### config.mk
export PLATFORM = asap7
export DESIGN_NAME = qspi_fb_arbiter
export DESIGN_NICKNAME = d
export VERILOG_FILES = /design/src/rtl/qspi_fb_arbiter.sv
export SDC_FILE = /design/constraint.sdc
export NUM_CORES = 1
export LEC_CHECK = 0
export ABC_CLOCK_PERIOD_IN_PS = 250
export BUFFER_PORTS_ARGS = -buffer_cell BUFx3_ASAP7_75t_R
export CAP_MARGIN = 25
export CORE_MARGIN = 1.2
export CORE_UTILIZATION = 30
export CORNER = BC
export CTS_CLUSTER_SIZE = 28
export DETAILED_ROUTE_END_ITERATION = 6
export SYNTH_ARGS = -nofsm -noshare
export SYNTH_HDL_FRONTEND = slang
export SYNTH_SLANG_ARGS = --single-unit
### constraint.sdc
# times in ps, capacitances in fF
create_clock -name clk -period 250 [get_ports clk]
set_clock_uncertainty 15 [all_clocks]
set_input_delay 50 -clock clk [delete_from_list [all_inputs] [get_ports clk]]
set_output_delay 50 -clock clk [all_outputs]
set_load 1 [all_outputs]
### src/rtl/qspi_fb_arbiter.sv
// Framebuffer QSPI RAM owner: runs the RAM init sequence, then arbitrates VGA read bursts
// (high priority) against FIFO-buffered pixel writes. Optional macro: QSPI_WRITE_BURST_EN.
module qspi_fb_arbiter #(
  parameter int ADDR_WIDTH = 24,
  parameter int FIFO_DEPTH = 4,
  parameter int READ_BURST = 8,
  parameter int READ_DUMMY = 6
) (
  input  logic                  clk,
  input  logic                  rst_n,
  output logic                  init_done,
  input  logic                  rd_req,
  input  logic [ADDR_WIDTH-1:0] rd_addr,
  output logic [3:0]            rd_data,
  output logic                  rd_valid,
  output logic                  rd_overrun,
  input  logic                  wr_valid,
  output logic                  wr_ready,
  input  logic [ADDR_WIDTH-1:0] wr_addr,
  input  logic [3:0]            wr_data,
  output logic [3:0]            data_out,
  output logic [3:0]            data_dir,
  input  logic [3:0]            data_in,
  output logic                  chip_enable
);

  localparam int PTR_W = $clog2(FIFO_DEPTH);
  localparam logic [7:0]     DUMMY_LAST = 8'(READ_DUMMY - 1);
  localparam logic [7:0]     RDATA_LAST = 8'(READ_BURST - 1);
  localparam logic [PTR_W:0] FIFO_FULL  = (PTR_W+1)'(FIFO_DEPTH);

  typedef enum logic [3:0] {
    INIT_GAP, INIT_CMD, IDLE, CMD, ADDR, DUMMY, RDATA, WDATA, CE_GAP
  } state_t;

  state_t                state_q, state_d;
  logic [7:0]            cnt_q, cnt_d;
  logic [1:0]            init_idx_q, init_idx_d;
  logic                  init_done_q, init_done_d;
  logic                  rd_pending_q, rd_pending_d;
  logic                  op_rd_q, op_rd_d;
  logic [ADDR_WIDTH-1:0] rd_addr_q, rd_addr_d;
  logic [ADDR_WIDTH-1:0] cur_addr_q, cur_addr_d;
  logic [3:0]            rd_data_q;
  logic                  rd_valid_q, rd_overrun_q;

  logic [ADDR_WIDTH-1:0] fifo_addr_q [FIFO_DEPTH];
  logic [3:0]            fifo_data_q [FIFO_DEPTH];
  logic [PTR_W-1:0]      wptr_q, rptr_q;
  logic [PTR_W:0]        count_q, count_d;
  logic                  push, pop, fifo_empty;

`ifdef QSPI_WRITE_BURST_EN
  localparam logic [PTR_W:0] CNT_ONE   = (PTR_W+1)'(1);
  localparam logic [PTR_W:0] BURST_CAP = (PTR_W+1)'(FIFO_DEPTH - 1);
  logic [PTR_W:0]   burst_q, burst_d;
  logic [PTR_W-1:0] nxt_ptr;
  assign nxt_ptr = rptr_q + 1'b1;
`endif

  logic       launch_rd, read_busy, rd_accept;
  logic [7:0] init_byte, cmd_byte;
  logic [23:0] addr_pad;
  logic [3:0] addr_nib;

  assign init_done  = init_done_q;
  assign rd_data    = rd_data_q;
  assign rd_valid   = rd_valid_q;
  assign rd_overrun = rd_overrun_q;

  assign fifo_empty = (count_q == '0);
  assign wr_ready   = (count_q != FIFO_FULL);
  assign push       = wr_valid && wr_ready;
  assign pop        = (state_q == WDATA);

  always_comb begin
    count_d = count_q;
    case ({push, pop})
      2'b10:   count_d = count_q + 1'b1;
      2'b01:   count_d = count_q - 1'b1;
      default: count_d = count_q;
    endcase
  end

  always_comb begin
    init_byte = 8'h35;
    case (init_idx_q)
      2'd0:    init_byte = 8'h66;
      2'd1:    init_byte = 8'h99;
      default: init_byte = 8'h35;
    endcase
    cmd_byte = op_rd_q ? 8'hEB : 8'h38;
    addr_pad = 24'(cur_addr_q);
    addr_nib = addr_pad[3:0];
    case (cnt_q[2:0])
      3'd0:    addr_nib = addr_pad[23:20];
      3'd1:    addr_nib = addr_pad[19:16];
      3'd2:    addr_nib = addr_pad[15:12];
      3'd3:    addr_nib = addr_pad[11:8];
      3'd4:    addr_nib = addr_pad[7:4];
      default: addr_nib = addr_pad[3:0];
    endcase
  end

  always_comb begin
    state_d     = state_q;
    cnt_d       = cnt_q;
    init_idx_d  = init_idx_q;
    init_done_d = init_done_q;
    op_rd_d     = op_rd_q;
    cur_addr_d  = cur_addr_q;
    launch_rd   = 1'b0;
    chip_enable = 1'b1;
    data_dir    = 4'h0;
    data_out    = 4'h0;
`ifdef QSPI_WRITE_BURST_EN
    burst_d     = burst_q;
`endif
    case (state_q)
      INIT_GAP: begin
        if (cnt_q == 8'd1) begin
          cnt_d = '0;
          if (init_idx_q == 2'd3) begin
            state_d     = IDLE;
            init_done_d = 1'b1;
          end else begin
            state_d = INIT_CMD;
          end
        end else begin
          cnt_d = cnt_q + 1'b1;
        end
      end
      INIT_CMD: begin
        chip_enable = 1'b0;
        data_dir    = 4'h1;
        data_out    = {3'b000, init_byte[3'd7 - cnt_q[2:0]]};
        if (cnt_q == 8'd7) begin
          cnt_d      = '0;
          init_idx_d = init_idx_q + 1'b1;
          state_d    = INIT_GAP;
        end else begin
          cnt_d = cnt_q + 1'b1;
        end
      end
      // CE_GAP arbitrates too, so back-to-back transactions see a single CE-high cycle
      IDLE, CE_GAP: begin
        state_d = IDLE;
        cnt_d   = '0;
        if (init_done_q && rd_pending_q) begin
          state_d    = CMD;
          op_rd_d    = 1'b1;
          cur_addr_d = rd_addr_q;
          launch_rd  = 1'b1;
        end else if (init_done_q && !fifo_empty) begin
          state_d    = CMD;
          op_rd_d    = 1'b0;
          cur_addr_d = fifo_addr_q[rptr_q];
        end
      end
      CMD: begin
        chip_enable = 1'b0;
        data_dir    = 4'hF;
        data_out    = (cnt_q == 8'd0) ? cmd_byte[7:4] : cmd_byte[3:0];
        if (cnt_q == 8'd1) begin
          cnt_d   = '0;
          state_d = ADDR;
        end else begin
          cnt_d = cnt_q + 1'b1;
        end
      end
      ADDR: begin
        chip_enable = 1'b0;
        data_dir    = 4'hF;
        data_out    = addr_nib;
        if (cnt_q == 8'd5) begin
          cnt_d   = '0;
          state_d = op_rd_q ? DUMMY : WDATA;
`ifdef QSPI_WRITE_BURST_EN
          burst_d = '0;
`endif
        end else begin
          cnt_d = cnt_q + 1'b1;
        end
      end
      DUMMY: begin
        chip_enable = 1'b0;
        if (cnt_q == DUMMY_LAST) begin
          cnt_d   = '0;
          state_d = RDATA;
        end else begin
          cnt_d = cnt_q + 1'b1;
        end
      end
      RDATA: begin
        chip_enable = 1'b0;
        if (cnt_q == RDATA_LAST) begin
          cnt_d   = '0;
          state_d = CE_GAP;
        end else begin
          cnt_d = cnt_q + 1'b1;
        end
      end
      WDATA: begin
        chip_enable = 1'b0;
        data_dir    = 4'hF;
        data_out    = fifo_data_q[rptr_q];
`ifdef QSPI_WRITE_BURST_EN
        if ((count_q > CNT_ONE) && (fifo_addr_q[nxt_ptr] == cur_addr_q + 1'b1) &&
            !rd_pending_q && (burst_q != BURST_CAP)) begin
          cur_addr_d = cur_addr_q + 1'b1;
          burst_d    = burst_q + 1'b1;
        end else begin
          state_d = CE_GAP;
        end
`else
        state_d = CE_GAP;
`endif
      end
      default: begin
        state_d = INIT_GAP;
        cnt_d   = 8'd1;
      end
    endcase

    read_busy    = op_rd_q && (state_q inside {CMD, ADDR, DUMMY, RDATA});
    rd_accept    = rd_req && !rd_pending_q && !read_busy;
    rd_pending_d = rd_accept ? 1'b1 : (launch_rd ? 1'b0 : rd_pending_q);
    rd_addr_d    = rd_accept ? rd_addr : rd_addr_q;
  end

  always_ff @(posedge clk) begin
    if (!rst_n) begin
      state_q      <= INIT_GAP;
      cnt_q        <= 8'd1;
      init_idx_q   <= '0;
      init_done_q  <= 1'b0;
      rd_pending_q <= 1'b0;
      op_rd_q      <= 1'b0;
      wptr_q       <= '0;
      rptr_q       <= '0;
      count_q      <= '0;
      rd_valid_q   <= 1'b0;
      rd_data_q    <= 4'h0;
      rd_overrun_q <= 1'b0;
    end else begin
      state_q      <= state_d;
      cnt_q        <= cnt_d;
      init_idx_q   <= init_idx_d;
      init_done_q  <= init_done_d;
      rd_pending_q <= rd_pending_d;
      op_rd_q      <= op_rd_d;
      count_q      <= count_d;
      if (push) wptr_q <= wptr_q + 1'b1;
      if (pop)  rptr_q <= rptr_q + 1'b1;
      rd_valid_q   <= (state_q == RDATA);
      if (state_q == RDATA) rd_data_q <= data_in;
      rd_overrun_q <= rd_req && !rd_accept;
    end
  end

  always_ff @(posedge clk) begin
    rd_addr_q  <= rd_addr_d;
    cur_addr_q <= cur_addr_d;
`ifdef QSPI_WRITE_BURST_EN
    burst_q    <= burst_d;
`endif
    if (push) begin
      fifo_addr_q[wptr_q] <= wr_addr;
      fifo_data_q[wptr_q] <= wr_data;
    end
  end

endmodule

### Yosys cells after proc, flatten, opt, wreduce, memory -nomap -nowiden

Memory sizes are Yosys's and may differ from the RTL's. A register that Yosys moved wholly into a read port is not among the register bits.
Index checks and enable logic that the tools add are counted.

* bits in read-only memories: 0
* bits of input ports: 60
* latch bits: 0
* output and inout port bits: 17
* flip-flop bits (word level): 78
* memory bits (writable): 112
* memories: 2

* mux-type cells: 39
* bitwise gates (word level): 0
* magnitude comparators: 1
* eq/ne operators: 26
* shift operators: 0
* reduce and logical (&&, ||, !) cells: 30
* multipliers: 0
* $add $sub $neg: 7
* div/mod/pow operators: 0

Memory list
* fifo_addr_q: depth 4, width 24, rd ports 1, clocked after memory_dff 1, write ports 1, RTL line 47 `logic [ADDR_WIDTH-1:0] fifo_addr_q [FIFO_DEPTH];`
* fifo_data_q: depth 4, width 4, rd ports 1, clocked after memory_dff 1, write ports 1, RTL line 48 `logic [3:0] fifo_data_q [FIFO_DEPTH];`

Operator list (count)
* two-way mux 24 bit: 2
* one-hot mux 8 bit (5 select lines): 1
* two-way mux 8 bit: 4
* one-hot mux 4 bit (8 select lines): 1
* two-way mux 4 bit: 7
* one-hot mux 4 bit (5 select lines): 1
* == test 4 x 3 -> 1 bit, second input constant: 4
* == test 8 x 3 -> 1 bit, second input constant: 2
* one-hot mux 4 bit (4 select lines): 1
* one-hot mux 8 bit (2 select lines): 1
* two-way mux 1 bit: 12
* two-way mux 2 bit: 6
* != test 2 bit, second input constant: 6
* adder 8 x 1 -> 8 bit, second input constant: 1
* == test 4 x 2 -> 1 bit, second input constant: 2
* == test 8 x 1 -> 1 bit, second input constant: 1
* logical NOT 8 bit: 1
* one-hot mux 4 bit (2 select lines): 1
* OR reduction 2 bit: 4
* logical AND 1 bit: 7
* adder 2 x 1 -> 2 bit, second input constant: 3
* == test 3 x 2 -> 1 bit, second input constant: 2
* logical NOT 3 bit: 2
* one-hot mux 3 bit (2 select lines): 1
* other kinds (22): 30

### Longest topological paths before layout

Gate-level depths: netlist of run 1.

* depth in word-level cells: 7
* depth in mapped cells: 8

### Least setup slack after synthesis of run 1

Ideal clock, no wire load.

* kind: reg-to-output
* start: register cnt_q[6]
* end: output port data_out[0]
* path slack: 7.0 ps
* data arrival time: 178.0 ps
* stages on the path, launching flop included: 6
* cell sequence: DFFHQNx1 AND5x1 AND4x1 XNOR2x2 AO21x1 OR3x1

* cells in the longest elaborated chain, start to end: 3

Ends and longest elaborated chain
* start, declared: RTL line 37 `logic [7:0] cnt_q, cnt_d;`
* start signal, assigned: RTL line 247 `cnt_q <= cnt_d;`
* logical NOT 8 bit: RTL line 163 `data_out = (cnt_q == 8'd0) ? cmd_byte[7:4] : cmd_byte[3:0];`
* two-way mux 4 bit: RTL line 163
* one-hot mux 4 bit (4 select lines): RTL line 119 `case (state_q)`
* end, declared: RTL line 21 `output logic [3:0] data_out,`

No other way between the ends.

### Worst setup path after layout of run 1

* start: register cnt_q[1]
* end: output port data_out[3]

* cells in the longest elaborated chain, start to end: 3
* elaborated cells on any way between the ends: 9
* those cells by class: 4 x eq/ne; 3 x mux; 2 x reduce/logical

Ends and longest elaborated chain
* == test 3 bit (tied with other cells): RTL line 95 `case (cnt_q[2:0])`
* one-hot mux 4 bit (5 select lines) / two-way mux 4 bit (equally long branches): RTL line 95, 163
* one-hot mux 4 bit (4 select lines) *: RTL line 119

Every way passes the cells marked *; elsewhere a longest branch is shown, timed or not.

==> results of run 1 <==
==> cell type report <==
cell class	count	area (sq um)
Sequential cell	192	56.0
Inverter	86	3.86
Multi-Input combinational cell	673	66.1
Timing Repair Buffer	257	21.9
Clock inverter	11	2.27
Tap cell	154	4.49
Clock buffer	21	4.51
Fill cell	2104	278
==> power by group through the flow <==
stage | combinational [mW] | clock, mW | sequential, mW
5_1_grt | 1.50 | 1.09 | 2.00
6_report | 1.42 | 1.04 | 1.98
3_3_place_gp | 1.30 | 0 | 2.02
4_1_cts | 1.40 | 1.06 | 1.98
3_5_place_dp | 1.31 | 0 | 2.01
2_1_floorplan | 1.16 | 0 | 1.99
==> cells by family after synthesis <==
group	count (synthesis)	share of synthesized area, %
buf+inv	163	8.49
simple gates	337	22.5
xor+xnor	14	1.71
flops	192	42.0
compound gates	322	25.3
==> worst max path at each step <==
stage,from,endpoint,slack [ps],depth (start not counted)
floorplan,cnt_q[6]$_SDFFE_PN0N_,data_out[0],7,5
global placement,cnt_q[1]$_SDFFE_PN0N_,data_out[3],6,7
detailed placement,cnt_q[1]$_SDFFE_PN0N_,data_out[3],4,7
CTS,cnt_q[1]$_SDFFE_PN0N_,data_out[3],-69,7
global route,cnt_q[1]$_SDFFE_PN0N_,data_out[0],-72,7
finish,cnt_q[1]$_SDFFE_PN0N_,data_out[3],-65,7
==> per-layer routing <==
metal	global-route usage (%)	vias to the layer above
M4	1.97	64
M5	1.72	0
M7	0	-
M3	11.1	290
M1	-	3842
M2	14.2	4853
M6	0	0
==> through the flow <==
stage | util (%) | setup TNS (ps) | total power, mW
3_3_place_gp | 32.5 | 0 | 3.32
3_5_place_dp | 32.5 | 0 | 3.32
2_1_floorplan | - | 0 | 3.15
6_report | 36.5 | -319 | 4.44
5_1_grt | 36.5 | -399 | 4.59
4_1_cts | 36.3 | -331 | 4.44
==> registers in the layout, summed over array words and instances, names as in the netlist, 3 cells and up, named ones only <==
| signal | count |
|---|---|
| addr_pad | 24 |
| cnt_q | 8 |
| count_q | 3 |
| fifo_addr_q | 96 |
| fifo_data_q | 16 |
| rd_addr_q | 24 |
| rd_data | 4 |
| state_q | 4 |
==> timing repair <==
action	CTS	global route
gates cloned	1	0
hold buffers	119	0
pin swaps	2	5
setup endpoints to repair	9	8
endpoints found under the hold margin	145	0
resized for setup	9	5
setup buffers	8	6
==> cell usage after synthesis, types with 2 or more instances <==
library cell	count	area [sq um]
OR3x1	33	2.89
OR4x1	7	0.714
AND4x1	7	0.714
BUFx2	46	3.35
OA21x2	12	1.22
OA211x2	77	8.98
NOR3x1	2	0.321
NAND2x1	100	8.75
AO32x1	3	0.350
AO221x1	3	0.437
AND2x2	11	0.962
OR2x2	10	0.875
OR5x1	2	0.233
BUFx6f	20	2.92
INVx1	84	3.67
AND3x1	14	1.22
XNOR2x1	2	0.350
XOR2x2	6	0.962
XNOR2x2	6	0.962
AO22x1	4	0.525
OAI21x1	12	1.40
BUFx3	8	0.700
DFFHQNx1	192	56.0
AOI21x1	52	6.07
AO21x1	151	13.2
OAI22x1	2	0.292
OA31x2	3	0.656
NOR2x1	146	12.8
AND5x1	2	0.233
==> critical path, delay by kind of cell (launching register included) <==
family,cells,cell delay (ps)
flip-flops,1,43
AO/OA/AOI/OAI,3,76
AND/OR/NAND/NOR,2,27
buffers and inverters,2,33
==> flow_summary_export.csv, run 1 <==
group,metric,value,unit
die,fp.dieH,23.5,um
grt,grt_pass1_wl,4210,um
detailed_routing,drc_errors,0,
detailed_routing,wl_m2,1210,um
yosys,synth_area_per_cell,0.130,sq um
timing,hold_violations,0,
outcome,status,"finished, violations left",
timing,rsz0062_at_grt,"yes",
layout,diodes,0,
detailed_routing,vias,9049,
timing,fin_ws,-64.6,ps
yosys,async_flop_share,0,%
detailed_routing,dr.pass1.iters,3,
clocking,cts_max_path_buffers,2,
grt,grt_pass1_vias,8191,
pwr,p_leak,103,nW
worst_setup_path,critPathArrivalTime,250,ps
die,initial_core_util,30.5,%
placement,portBuffers,76,
yosys,yosysUniqueCellTypes,40,
grt,grt_max_degree,66,
pwr,vdd_drop_max,0.00805,V
die,die_x,23.5,um
worst_setup_path,critPathMaxFanout,10,
yosys,syn_inst,1028,
worst_setup_path,cp_cell_sequence,"BUFx6f > NAND2x1 > OA211x2 > OR3x1 > OA211x2 > AO221x1 > BUFx3",
placement,gp_congestion,0.522,
layout,syn_to_final_growth,19.4,%
grt,grt-ovfl-total,0,
layout,layout_common_cells,"DFFHQNx1 (189), AO21x1 (151), NOR2x1 (146)",
yosys,synth_seq_area_share,42.0,%
die,core,437,sq um
detailed_routing,wl_per_cell,1.94,um
layout,final-instance-count-excl-fill,1394,
timing,setup_viol,8,
worst_setup_path,r2r_start,"state_q[0]$_SDFFE_PN0P_",
layout,layout_commonest_cell,"DFFHQNx1",
hold_path,hp-class,"input pin to flip-flop",
timing,fin_crit_sh,126,%
clocking,cts_tree,"done",
timing,final_max_slew_viol_count,0,
detailed_routing,ant_nets,0,
worst_setup_path,worstReg2RegEnd,"rptr_q[1]$_SDFFE_PN0P_",
timing,relSlewSlack,58.3,%
pwr,combPwrFrac,32.1,%
pwr,switchingPower,1.35,mW
run,maxCapViolations,0,
worst_setup_path,slowest_stage,"DFFHQNx1",
timing,tightest_slew,133,ps
detailed_routing,wirelength,2700,um
worst_setup_path,path_class,"flip-flop to output port",
clocking,cts_inserted_buffers,17,
detailed_routing,wl_m3,1250,um
timing,fin_crit,315,ps
layout,fin_area,159,sq um
detailed_routing,maxUsedRoutingLayer,"M5",
pwr,switching_share,30.3,%
worst_setup_path,path_common_cell,"OA211x2",
outcome,violations,"negative setup slack",
die,rows,77,
worst_setup_path,r2r_setup_slack,6,ps
grt,grt_usage,5.93,%
layout,layout.nets,1287,
pwr,p_int,3.10,mW
yosys,synth_top_flop_cell,"DFFHQNx1",
yosys,netlist_area,133,sq um
clocking,ctsHtreeMaxLevel,4,
clocking,clkLatencyLatePin,67,ps
pwr,powerDensity,27900,mW/mm^2
placement,post-dp-hpwl,1890,um
die,die_area,551,sq um
worst_setup_path,slowest_delay,43,ps
timing,max_freq,3.18,GHz
detailed_routing,drtIter0Drc,154,
die,ios,77,
detailed_routing,wl_m4,156,um
detailed_routing,via_per_inst,6.49,
yosys,syn_nets,1088,
pwr,p_seq_share,44.5,%
placement,preCtsSetupSlack,4.33,ps
hold_path,worstHoldStart,"rd_addr[23]",
hold_path,whs_endpoint,"rd_addr_q[23]$_DFFE_PP_",
layout,drive_above_1_share,34.5,%
worst_setup_path,ff2ff_path_depth,8,
timing,hold_slack,5.25,ps
yosys,yosysWarningCount,1,
clocking,cts_root_buffer,"BUFx4",
worst_setup_path,start_kind,"flip-flop",
clocking,clk_pin_slew_worst_paths,14,ps
worst_setup_path,required,185,ps
placement,place_area,142,sq um
worst_setup_path,endpoint_kind,"output port",
clocking,clkSinkCount,192,
hold_path,worstHoldPathCells,4,
yosys,ys_ff_latch,192,
pwr,p_clk_share,23.5,%
placement,placedCellCount,1229,
No activity file was read; power rests on OpenSTA's default activity.
==> run 2, diff against run 1 <==
--- a/config.mk
+++ b/config.mk
@@ -5,6 +5,7 @@
 export SDC_FILE = /design/constraint.sdc
 export NUM_CORES = 1
 export LEC_CHECK = 0
+export ABC_AREA = 1
 export ABC_CLOCK_PERIOD_IN_PS = 250
 export BUFFER_PORTS_ARGS = -buffer_cell BUFx3_ASAP7_75t_R
 export CAP_MARGIN = 25
==> flow_summary_export.csv, run 2 <==
group,metric,value,unit
pwr,vdd_drop_max,0.00715,V
die,ios,77,
yosys,async_flop_share,0,%
timing,fin_ws,-38.5,ps
timing,fin_crit,289,ps
worst_setup_path,r2r_setup_slack,2,ps
worst_setup_path,cp_cell_sequence,"AND2x4 > BUFx3 > AO21x1 > OA21x2 > OAI21x1 > NAND3x1 > BUFx3",
layout,syn_to_final_growth,20.5,%
layout,diodes,0,
die,core,446,sq um
placement,gp_congestion,0.555,
hold_path,worstHoldStart,"rd_addr[21]",
timing,setup_viol,8,
layout,largest_reg_flops,96,
placement,portBuffers,76,
die,rows,78,
timing,max_freq,3.47,GHz
placement,preCtsSetupSlack,12.9,ps
worst_setup_path,cp_num_buf_inv,2,
clocking,cts_inserted_buffers,17,
grt,grt_pass1_vias,8585,
grt,grt_usage,6.10,%
timing,final_max_slew_viol_count,0,
layout,drive_above_1_share,38.2,%
grt,grt_max_degree,47,
yosys,yosysTopAreaCell,"DFFHQNx1",
timing,rsz0062_at_grt,"yes",
hold_path,worstHoldPathCells,5,
layout,layout.nets,1322,
worst_setup_path,slowest_delay,55,ps
yosys,syn_inst,1046,
layout,layout_common_cells,"DFFHQNx1 (183), NAND2x1 (162), AO21x1 (154)",
detailed_routing,via_per_inst,6.51,
layout,fillers,2126,
timing,hold_violations,0,
yosys,syn_nets,1106,
outcome,status,"finished, violations left",
pwr,p_leak,108,nW
timing,fin_crit_sh,115,%
die,initial_core_util,30.3,%
run,maxCapViolations,0,
yosys,yosysWarningCount,1,
detailed_routing,wl_per_cell,1.96,um
pwr,p_clk_share,28.8,%
timing,tightest_slew,70.2,ps
die,fp.dieH,23.6,um
clocking,clkSinkCount,192,
yosys,synth_area_per_cell,0.129,sq um
pwr,p_seq_share,43.7,%
worst_setup_path,worstReg2RegEnd,"rd_addr_q[12]$_DFFE_PP_",
placement,post-dp-hpwl,1990,um
clocking,cts_max_path_buffers,2,
layout,regMostFlops,"fifo_addr_q",
yosys,netlist_area,135,sq um
hold_path,hp-class,"input pin to flip-flop",
hold_path,whs_endpoint,"rd_addr_q[21]$_DFFE_PP_",
clocking,ctsHtreeMaxLevel,4,
pwr,combPwrFrac,27.5,%
worst_setup_path,path_common_cell,"BUFx3",
worst_setup_path,start_kind,"flip-flop",
worst_setup_path,slowest_stage,"DFFHQNx2",
timing,relSlewSlack,78.1,%
yosys,yosysUniqueCellTypes,30,
worst_setup_path,endpoint_kind,"output port",
detailed_routing,ant_nets,0,
pwr,switchingPower,1.12,mW
pwr,p_int,2.69,mW
timing,setup_tns,-243,ps
yosys,synth_seq_area_share,41.4,%
worst_setup_path,cp_top_family,"flip-flops",
clocking,clkLatencyLatePin,65,ps
pwr,switching_share,29.3,%
worst_setup_path,ff2ff_path_depth,11,
clocking,clk_pin_slew_worst_paths,15,ps
worst_setup_path,required,185,ps
clocking,cts_tree,"done",
clocking,cts_root_buffer,"BUFx4",
detailed_routing,wirelength,2810,um
pwr,powerDensity,23300,mW/mm^2
yosys,ys_ff_latch,192,
worst_setup_path,path_class,"flip-flop to output port",
layout,layout_commonest_cell,"DFFHQNx1",
worst_setup_path,critPathMaxFanout,6,
detailed_routing,drtIter0Drc,166,
yosys,synthTopCellsByArea,"DFFHQNx1 (41%), NAND2x1 (11%), AO21x1 (10%), OA21x2 (9.7%), OAI21x1 (3.9%)",
detailed_routing,drc_errors,0,
outcome,violations,"negative setup slack",
yosys,yosys-top-cells-count,"DFFHQNx1 (192), NAND2x1 (166), AO21x1 (155)",
yosys,synth_top_area_share,41.4,%
die,die_x,23.6,um
worst_setup_path,critPathArrivalTime,224,ps
yosys,synth.most_common_cell,"DFFHQNx1",
grt,grt-ovfl-total,0,
yosys,synth_top_flop_cell,"DFFHQNx1",
detailed_routing,dr.pass1.iters,4,
detailed_routing,vias,9310,
die,die_area,558,sq um
worst_setup_path,r2r_start,"state_q[3]$_SDFFE_PN0P_",
grt,grt_pass1_wl,4380,um
run 2: cell types whose count changed after synthesis, sizes merged, moves of 10 or more:
cell and change:
OR3 -32, AOI22 +27, NAND2 +75, INV +31, NOR2 -97, NAND3 +12, OA211 -77, AOI21 -13
BUF -10, OA21 +116, OAI21 +33
run 2: logic make-up (layout without fill, tap and decap cells):
group                     after synthesis  count (layout)  synth area share, %
AOI/OAI and AO/OA                     399             399                 30.4
buffers and inverters                 184             413                 8.93
xor gates and xnor gates                5               5                0.593
and+or+nand+nor                       266             266                 18.7
DFF                                   192             192                 41.4
run 2: final cells by class:
cell class | count | area, sq um | area share (%)
Clock buffer | 25 | 5.34 | 3.27
Clock inverter | 7 | 1.05 | 0.644
Inverter | 117 | 5.29 | 3.25
Multi-Input combinational cell | 670 | 67.8 | 41.6
Sequential cell | 192 | 56.1 | 34.4
Tap cell | 156 | 4.55 | 2.79
Timing Repair Buffer | 264 | 22.8 | 14.0
run 2: worst max-delay path by stage:
stage | start | to | slack [ps] | cells past startpoint
6_report | cnt_q[1]$_SDFFE_PN0N_ | data_out[0] | -39 | 7
5_1_grt | cnt_q[0]$_SDFFE_PN1N_ | data_out[0] | -48 | 8
4_1_cts | cnt_q[0]$_SDFFE_PN1N_ | data_out[0] | -40 | 6
3_5_place_dp | state_q[1]$_SDFFE_PN0P_ | data_dir[0] | 13 | 5
3_3_place_gp | state_q[1]$_SDFFE_PN0P_ | data_out[0] | 12 | 6
2_1_floorplan | state_q[0]$_SDFFE_PN0P_ | rd_overrun$_SDFF_PN0_ | 29 | 8
run 2: power by group through the flow:
| stage | clock, mW | sequential [mW] | combinational [mW] |
|---|---|---|---|
| floorplan | 0 | 1.68 | 0.858 |
| global placement | 0 | 1.70 | 0.953 |
| detailed placement | 0 | 1.70 | 0.957 |
| CTS | 1.11 | 1.66 | 1.04 |
| global route | 1.14 | 1.67 | 1.09 |
| finish | 1.09 | 1.66 | 1.05 |
run 2: metrics by stage:
step / cell area (sq um) / std cells / power (mW) / util [%] / hold slack [ps]
after detailed placement: 144 / 1252 / 2.65 / 32.3 / 21.0
after global routing: 163 / 1431 / 3.91 / 36.6 / 0.111
after global placement: 144 / 1252 / 2.65 / 32.3 / 20.7
after CTS: 162 / 1423 / 3.81 / 36.3 / 0.565
final: 163 / 1431 / 3.80 / 36.6 / 3.76
after floorplan: 135 / 1046 / 2.54 / - / 19.6
run 2: metal layers:
metal	wire length [um]	vias up	global-route usage [%]
M7	0	-	0
M6	0	0	0
M5	79	0	1.80
M4	186	60	1.59
M3	1250	356	11.3
M2	1300	5029	15.2
M1	-	3865	-
run 2: repair_timing:
| item | CTS | global route |
|---|---|---|
| endpoints found under the hold margin | 147 | 2 |
| cloned | 1 | 0 |
| endpoints found under the setup margin | 8 | 9 |
| setup buffers | 28 | 6 |
| resized for setup | 26 | 13 |
| hold buffers | 110 | 2 |
| pin swaps | 7 | 2 |
run 2: worst register-to-register path, delay by kind of cell (launching register included):
kind | cells | stage delay (ps)
compound gates | 2 | 31
simple gates | 5 | 75
buf+inv | 4 | 74
flops | 1 | 51
==> run 3, diff against run 2 <==
--- a/config.mk
+++ b/config.mk
@@ -6,7 +6,7 @@
 export NUM_CORES = 1
 export LEC_CHECK = 0
 export ABC_AREA = 1
-export ABC_CLOCK_PERIOD_IN_PS = 250
+export ABC_CLOCK_PERIOD_IN_PS = 305
 export BUFFER_PORTS_ARGS = -buffer_cell BUFx3_ASAP7_75t_R
 export CAP_MARGIN = 25
 export CORE_MARGIN = 1.2
==> constraint.sdc (replaced) <==
# times in ps, capacitances in fF
create_clock -name clk -period 305 [get_ports clk]
set_clock_uncertainty 15 [all_clocks]
set_input_delay 61 -clock clk [delete_from_list [all_inputs] [get_ports clk]]
set_output_delay 61 -clock clk [all_outputs]
set_load 1 [all_outputs]
==> flow_summary_export.csv, run 3 (synthesized netlist as in run 2, its figures left out) <==
group,metric,value,unit
hold_path,whs_endpoint,"rd_addr_q[21]$_DFFE_PP_",
placement,portBuffers,76,
worst_setup_path,required,229,ps
detailed_routing,via_per_inst,6.67,
layout,fin_area,158,sq um
timing,relSlewSlack,57.2,%
worst_setup_path,critPathMaxFanout,7,
die,rows,78,
clocking,clkSinkCount,192,
die,die_area,558,sq um
timing,fin_crit,301,ps
grt,grt_max_degree,57,
grt,grt_pass1_vias,8152,
layout,drive_above_1_share,35.3,%
detailed_routing,drtIter0Drc,148,
layout,ff_latch_area,56.1,sq um
worst_setup_path,slowest_stage,"DFFHQNx2",
clocking,clkLatencyLatePin,67,ps
pwr,vdd_drop_max,0.00591,V
detailed_routing,wirelength,2770,um
grt,grt_pass1_wl,4290,um
clocking,ctsHtreeMaxLevel,4,
timing,setup_viol,0,
die,initial_core_util,30.3,%
clocking,cts_inserted_buffers,17,
placement,placedCellCount,1233,
worst_setup_path,r2r_start,"count_q[0]$_SDFFE_PN0P_",
detailed_routing,vias,9111,
worst_setup_path,ff2ff_path_depth,9,
placement,preCtsSetupSlack,47.1,ps
hold_path,worstHoldPathCells,4,
timing,rsz0062_at_grt,"yes",
layout,final-instance-count-excl-fill,1365,
layout,syn_to_final_growth,16.5,%
detailed_routing,drc_errors,0,
die,fp.dieH,23.6,um
hold_path,hp-class,"input pin to flip-flop",
clocking,clk_pin_slew_worst_paths,17,ps
worst_setup_path,path_class,"flip-flop to output port",
pwr,p_leak,101,nW
worst_setup_path,endpoint_kind,"output port",
layout,multi_input_area,68.0,sq um
placement,post-dp-hpwl,1950,um
pwr,powerDensity,19200,mW/mm^2
layout,layout_common_cells,"DFFHQNx1 (181), NAND2x1 (160), AO21x1 (153)",
grt,grt-ovfl-total,0,
clocking,cts_root_buffer,"BUFx4",
placement,gp_congestion,0.538,
layout,layout.nets,1256,
grt,grt_usage,5.95,%
die,ios,77,
timing,tightest_slew,137,ps
clocking,cts_tree,"done",
worst_setup_path,r2r_setup_slack,46,ps
worst_setup_path,critPathArrivalTime,225,ps
worst_setup_path,worstReg2RegEnd,"fifo_addr_q[2][18]$_DFFE_PP_",
timing,max_freq,3.32,GHz
layout,layout_commonest_cell,"DFFHQNx1",
timing,fin_crit_sh,98.7,%
worst_setup_path,cp_cell_sequence,"AND4x1 > NAND2x2 > OR4x1 > NAND3x1 > BUFx3",
timing,hold_violations,0,
layout,fillers,2054,
pwr,power,3.02,mW
timing,fin_ws,3.92,ps
worst_setup_path,slowest_delay,57,ps
placement,place_area,142,sq um
outcome,status,"completed",
worst_setup_path,start_kind,"flip-flop",
clocking,cts_max_path_buffers,2,
layout,largest_reg_flops,96,
die,die_x,23.6,um
layout,regMostFlops,"fifo_addr_q",
run,maxCapViolations,0,
die,core,446,sq um
detailed_routing,ant_nets,0,
detailed_routing,wl_per_cell,2.03,um
hold_path,worstHoldStart,"rd_addr[21]",
detailed_routing,dr.pass1.iters,4,
layout,diodes,0,
timing,final_max_slew_viol_count,0,
run 3: critical path: cells and delay by family, from the launching register on:
kind | cells | cell delay (ps)
DFF | 1 | 57
buffers and inverters | 1 | 15
and+or+nand+nor | 4 | 86
run 3: cell type report:
| cell class | instances | area share [%] |
|---|---|---|
| clock buffer | 19 | 2.46 |
| timing repair buffer | 198 | 10.8 |
| multi-input combinational | 670 | 43.1 |
| inverter | 117 | 3.36 |
| sequential | 192 | 35.6 |
| clock inverter | 13 | 1.74 |
| tap | 156 | 2.89 |
run 3: worst max path at each step:
| stage | startpoint | to | slack [ps] | cells after the start |
|---|---|---|---|---|
| floorplan | cnt_q[5]$_SDFFE_PN0N_ | data_out[0] | 75 | 6 |
| global placement | state_q[0]$_SDFFE_PN0P_ | data_out[0] | 48 | 6 |
| detailed placement | state_q[0]$_SDFFE_PN0P_ | data_out[0] | 47 | 6 |
| CTS | cnt_q[4]$_SDFFE_PN0N_ | data_out[0] | 0.2 | 7 |
| global route | flip-flop | data_out[0] | -4 | 7 |
| finish | cnt_q[0]$_SDFFE_PN1N_ | data_out[2] | 4 | 5 |
run 3: through the flow:
step	hold WS (ps)	setup TNS, ps	util [%]
6_report	2.82	0	35.3
5_1_grt	0.00123	-11.6	35.3
4_1_cts	0.333	0	34.7
3_5_place_dp	21.1	0	31.9
3_3_place_gp	21.4	0	31.9
2_1_floorplan	19.6	0	-
run 3: routing by layer:
layer / wire [um] / up-vias / GRT usage [%]
M1: - / 3733 / -
M2: 1310 / 4999 / 15.7
M3: 1240 / 326 / 10.7
M4: 159 / 53 / 1.33
M5: 58 / 0 / 1.41
M6: 0 / 0 / 0
M7: 0 / - / 0
run 3: timing repair:
item	4_1_cts	5_1_grt
endpoints found under the setup margin	5	5
endpoints found under the hold margin	133	12
resized for setup	22	18
pin swaps	5	11
setup buffers	19	14
hold buffers	54	12
gates cloned	0	1
run 3: power breakdown:
| part | leakage, nW | total, mW | internal [mW] | switching (mW) |
|---|---|---|---|---|
| Combinational | 68.1 | 0.838 | 0.438 | 0.400 |
| Sequential | 28.2 | 1.36 | 1.24 | 0.121 |
| Clock | 5.11 | 0.821 | 0.401 | 0.420 |
